### src/rtl/fir_output_requant.sv
// Requantizes the FIR accumulator stream to OUT_W bits (round, shift, saturate, decimate) into a show-ahead FIFO.
// Optional macro REQUANT_SAT_CNT_EN enables the saturation event counter on sat_cnt.
module fir_output_requant #(
   parameter int IN_W       = 64,
   parameter int OUT_W      = 16,
   parameter int SHIFT      = 15,
   parameter int DECIM      = 4,
   parameter int FIFO_DEPTH = 8
) (
   input  logic                    clk,
   input  logic                    rst,
   input  logic                    din_valid,
   input  logic signed [IN_W-1:0]  din,
   output logic signed [OUT_W-1:0] dout,
   output logic                    dout_valid,
   input  logic                    dout_ready,
   output logic                    sat_flag,
   output logic [15:0]             drop_cnt,
   output logic [15:0]             sat_cnt
);

   localparam int AW   = $clog2(FIFO_DEPTH);
   localparam int CW   = AW + 1;
   localparam int PH_W = (DECIM > 1) ? $clog2(DECIM) : 1;

   localparam logic [PH_W-1:0]         PH_LAST = PH_W'(DECIM - 1);
   localparam logic [CW-1:0]           FULL_CNT = CW'(FIFO_DEPTH);
   localparam logic signed [IN_W:0]    RND  = (IN_W + 1)'(1) << (SHIFT - 1);
   localparam logic signed [OUT_W-1:0] OMAX = {1'b0, {(OUT_W - 1){1'b1}}};
   localparam logic signed [OUT_W-1:0] OMIN = {1'b1, {(OUT_W - 1){1'b0}}};
   localparam logic signed [IN_W:0]    RMAX = {{(IN_W + 1 - OUT_W){1'b0}}, OMAX};
   localparam logic signed [IN_W:0]    RMIN = {{(IN_W + 1 - OUT_W){1'b1}}, OMIN};

   // One guard bit keeps the rounding add from wrapping at the top of the input range.
   function automatic logic signed [IN_W:0] round_shift(input logic signed [IN_W-1:0] x);
      logic signed [IN_W:0] sum;
      sum = $signed({x[IN_W-1], x}) + RND;
      return sum >>> SHIFT;
   endfunction

   // Returns {clip, value}.
   function automatic logic [OUT_W:0] saturate(input logic signed [IN_W:0] r);
      if (r > RMAX)
         return {1'b1, OMAX};
      else if (r < RMIN)
         return {1'b1, OMIN};
      else
         return {1'b0, r[OUT_W-1:0]};
   endfunction

   logic signed [IN_W-1:0]  din_p0;
   logic signed [IN_W:0]    r_p1;
   logic signed [OUT_W-1:0] dat_p2;
   logic                    clip_p2;
   logic                    vld_p0, vld_p1, vld_p2;

   logic [PH_W-1:0]         phase;
   logic signed [OUT_W-1:0] mem [FIFO_DEPTH];
   logic [AW-1:0]           rd_ptr, wr_ptr, rd_next;
   logic [CW-1:0]           count, count_next;
   logic signed [OUT_W-1:0] head_next;
   logic                    push, pop, full, push_ok, drop;

   always_ff @(posedge clk or negedge rst) begin
      if (!rst) begin
         vld_p0 <= 1'b0;
         vld_p1 <= 1'b0;
         vld_p2 <= 1'b0;
      end else begin
         vld_p0 <= din_valid;
         vld_p1 <= vld_p0;
         vld_p2 <= vld_p1;
      end
   end

   // p0: input capture -> p1: round/shift -> p2: saturate
   always_ff @(posedge clk) begin
      if (din_valid)
         din_p0 <= din;
      if (vld_p0)
         r_p1 <= round_shift(din_p0);
      if (vld_p1)
         {clip_p2, dat_p2} <= saturate(r_p1);
   end

   // p2 -> FIFO: decimate, push/pop bookkeeping
   assign push    = vld_p2 && (phase == '0);
   assign pop     = dout_valid && dout_ready;
   assign full    = (count == FULL_CNT);
   assign push_ok = push && (!full || pop);
   assign drop    = push && full && !pop;

   always_comb begin
      rd_next    = pop ? rd_ptr + 1'b1 : rd_ptr;
      count_next = count + CW'(push_ok) - CW'(pop);
      head_next  = dout;
      if (count_next != '0) begin
         if (push_ok && (wr_ptr == rd_next))
            head_next = dat_p2;
         else
            head_next = mem[rd_next];
      end
   end

   always_ff @(posedge clk) begin
      if (push_ok)
         mem[wr_ptr] <= dat_p2;
   end

   always_ff @(posedge clk or negedge rst) begin
      if (!rst) begin
         phase      <= '0;
         rd_ptr     <= '0;
         wr_ptr     <= '0;
         count      <= '0;
         dout       <= '0;
         dout_valid <= 1'b0;
         sat_flag   <= 1'b0;
         drop_cnt   <= '0;
      end else begin
         if (vld_p2)
            phase <= (phase == PH_LAST) ? '0 : phase + 1'b1;
         if (push_ok) begin
            wr_ptr   <= wr_ptr + 1'b1;
            sat_flag <= clip_p2;
         end
         rd_ptr     <= rd_next;
         count      <= count_next;
         dout       <= head_next;
         dout_valid <= (count_next != '0);
         if (drop && (drop_cnt != 16'hFFFF))
            drop_cnt <= drop_cnt + 1'b1;
      end
   end

`ifdef REQUANT_SAT_CNT_EN
   // Counts every clamped p2 sample, including ones later decimated away or dropped.
   always_ff @(posedge clk or negedge rst) begin
      if (!rst)
         sat_cnt <= '0;
      else if (vld_p2 && clip_p2 && (sat_cnt != 16'hFFFF))
         sat_cnt <= sat_cnt + 1'b1;
   end
`else
   assign sat_cnt = '0;
`endif

endmodule

### config.mk
export PLATFORM = asap7
export DESIGN_NAME = fir_output_requant
export DESIGN_NICKNAME = d
export VERILOG_FILES = /design/src/rtl/fir_output_requant.sv
export SDC_FILE = /design/constraint.sdc
export NUM_CORES = 1
export LEC_CHECK = 0
export BUFFER_PORTS_ARGS = -buffer_cell BUFx4_ASAP7_75t_R
export CAP_MARGIN = 10
export CORE_MARGIN = 1.2
export CORE_UTILIZATION = 42
export CORNER = TC
export DETAILED_ROUTE_END_ITERATION = 10
export GPL_TIMING_DRIVEN = 0
export SETUP_SLACK_MARGIN = 10.0
export SYNTH_ARGS = -nofsm -noshare
export SYNTH_HDL_FRONTEND = slang
export SYNTH_SLANG_ARGS = --single-unit
### constraint.sdc
# times in ps, capacitances in fF
create_clock -name clk -period 1040 [get_ports clk]
set_input_delay 52 -clock clk [delete_from_list [all_inputs] [get_ports clk]]
set_output_delay 52 -clock clk [all_outputs]
set_load 2 [all_outputs]
==> qor.yml <==
outcome:
  status: "completed"
clock_tree:
  holdBufCountCts: 49
  cts_buffer_depth: 3
  numCtsBuffers: 18
  cts_htree_levels: 1
  insertion_delay_ps: 90
  path_clk_slew_ps: 21
  root_buffer: "BUFx8"
  cts_tree: "done"
  cts_sinks: 294
  cts_setup_buffers: 0
  cts.repair.resized: 0
logic_synthesis:
  ys_seq_area_share_pct: 45.3
  yosysUniqueCellTypes: 40
  ys_top_cells_by_area: "DFFHQNx1 36%, DFFASRHQNx1 9.3%, OA21x2 8.7%, NAND2x1 8.2%, AO21x1 5.0%"
  netlist.area_leader.share_pct: 35.9
  synth.avg_cell_area_um2: 0.140
  synth_top_cell_by_area: "DFFHQNx1"
  synth_area_um2: 199
  yosys_warnings: 1
  netlist_instances: 1416
  synthArstFlopShare_pct: 16.7
  ys_ff_latch: 294
  synth_flop_cell: "DFFHQNx1"
place:
  dp_cells: 1726
  place_hpwl_um: 3090
  io_buffers: 87
  gp_congestion: 0.571
  placed_cell_area_um2: 215
critical_path:
  r2r_cells: 12
  crit_path_start: "phase[0]"
  slowest_stage: "DFFASRHQNx1"
  crit_top_cell: "XNOR2x2"
  start_kind: "flop"
  path_cells: "NAND2x1 -> OA211x2 -> BUFx3 -> OAI21x1 -> FAx1 -> XNOR2x2 -> XNOR2x2 -> OR2x2 -> NOR3x1 -> INVx1 -> BUFx4f -> OA22x2"
  reg2reg_from: "phase[0]"
  r2r-end: "dout[14]"
  rrSetupSlack_ps: 550
  crit_type: "reg -> reg"
  worstPathArrival_ps: 557
  critical_path_buf_inv_count: 3
  cp-endpoint: "dout[14]"
  critPathMaxFanout: 10
  slowest_delay_ps: 72
  path_delay_family: "buffers and inverters"
  crit_cells: 12
  endpoint_kind: "flop"
  crit_required_ps: 1106
routing:
  drt_iter0_drc: 268
  drc: 0
  drtAntennaViolNets: 0
  drt-total-wl_um: 4360
  drt_pre_antenna_iters: 5
  routed_via_density: 7.41
  num_vias: 13400
  avgRoutedWirePerCell_um: 2.41
die:
  num_io_pins: 118
  fp.dieArea_um2: 584
  initial_core_util_pct: 42.4
  die_h_um: 24.2
  die_w_um: 24.2
  rows: 80
  core_area_um2: 469
global_route:
  grt_pass1_vias: 12200
  top_usage_layer: "M2"
  use_m3_pct: 17.5
  gr-usage-all-layers_pct: 8.76
  overflow: 0
  grt_max_degree: 50
  use_m4_pct: 1.52
  use_m2_pct: 22.2
  grt_pass1_wl_um: 6630
timing:
  setup_tns_ps: 0
  relSlewSlack_pct: 59.7
  rsz0062_at_grt: "no"
  fin_crit_ps: 490
  hold_ws_ps: 3.68
  slew_viol_final: 0
  worstMarginPinSlew_ps: 129
  setup-violations-final: 0
  fmax_mhz: 2040
  hold_violations: 0
  fin_crit_sh_pct: 47.1
  finClkSkew_ps: 10.6
final_layout:
  diodes: 0
  finish.utilization_pct: 48.2
  drive_gt1_share_pct: 34.6
  stdcell_area_um2: 226
  stdcell_count: 1807
  num-fill-cells: 2360
  syn_to_final_growth_pct: 13.7
  multi_input_area_um2: 97.0
  final_nets: 1704
  most-common-layout-cells: "245 x DFFHQNx1, 187 x NAND2x1, 169 x OA21x2, 160 x BUFx2, 113 x AO21x1"
  ff_latch_area_um2: 90.0
  layout_commonest_cell: "DFFHQNx1"
power:
  powerDensity_nw_per_um2: 6660
  cellLeakagePower_uw: 0.178
  vdd_drop_max_mv: 2.95
hold_path:
  hp-class: "in -> reg"
job:
  drv_cap: 0
cell type report:
type                            count  area share, %
Multi-Input combinational cell    927           42.9
Sequential cell                   294           39.8
Timing Repair Buffer              136           5.51
Buffer                            111           3.62
Clock buffer                       29           3.08
Tap cell                          160           2.06
Inverter                           82           1.59
Tie cell                           65           1.26
Clock inverter                      3          0.135
how the worst min path moves through the flow:
stage | start | endpoint | slack, ps | depth (start not counted)
final | din[58] | din_p0[58] | 4 | 3
after global routing | din[55] | din_p0[55] | 0.2 | 3
after CTS | din[34] | din_p0[34] | 3 | 3
after detailed placement | r_p1[23] | r_p1[23] | 54 | 1
after global placement | r_p1[23] | r_p1[23] | 54 | 1
after floorplan | rst | count[0] | 31 | 0
kinds of logic after synthesis:
family | count (synthesis) | synth area share [%]
and+or+nand+nor | 443 | 20.2
adders and majority gates | 1 | 0.103
DFF | 294 | 45.3
other | 2 | 0.0440
AOI/OAI and AO/OA | 433 | 24.4
buffers and inverters | 193 | 5.92
xor gates and xnor gates | 50 | 4.03
through the flow:
stage / power [µW] / setup slack [ps]
finish: 1510 / 550
global route: 1550 / 540
CTS: 1510 / 552
detailed placement: 1250 / 560
global placement: 1250 / 561
floorplan: 1140 / 621
routing by layer:
layer	wire, µm	share of wire [%]
M6	0	0
M2	1900	44
M7	0	0
M5	104	2.4
M4	287	6.6
M3	2070	47
worst register-to-register path: stages (launching register included):
cell and delay (ps):
DFFASRHQNx1 72, NAND2x1 33, OA211x2 34, BUFx3 23, OAI21x1 16, FAx1 28, XNOR2x2 43, XNOR2x2 30
OR2x2 20, NOR3x1 39, INVx1 61, BUFx4f 41, OA22x2 29
state kept, by name (all words and copies together), names as in the netlist, 3 cells and up:
signal    flops
drop_cnt     16
rd_ptr        3
count         4
dat_p2       16
din_p0       50
r_p1         50
mem         128
wr_ptr        3
dout         16
cell usage after synthesis, types with 7 or more instances:
master / number
OAI21x1: 35
OA211x2: 21
AND3x1: 55
OR2x2: 12
DFFHQNx1: 245
AO21x1: 113
INVx1: 81
AND2x2: 15
AO22x1: 17
OA21x2: 169
NAND2x1: 187
OR4x1: 28
AOI21x1: 7
NOR2x1: 62
OR5x1: 7
BUFx2: 107
OR3x1: 54
OA22x2: 16
AOI211x1: 51
XNOR2x2: 26
XOR2x2: 24
DFFASRHQNx1: 49
power by group:
part / internal [µW] / switching [µW] / total [µW]
logic: 345 / 299 / 644
registers: 519 / 82.5 / 602
clock network: 139 / 120 / 259
total: 1000 / 502 / 1510
No activity file was read; power rests on OpenSTA's default activity.
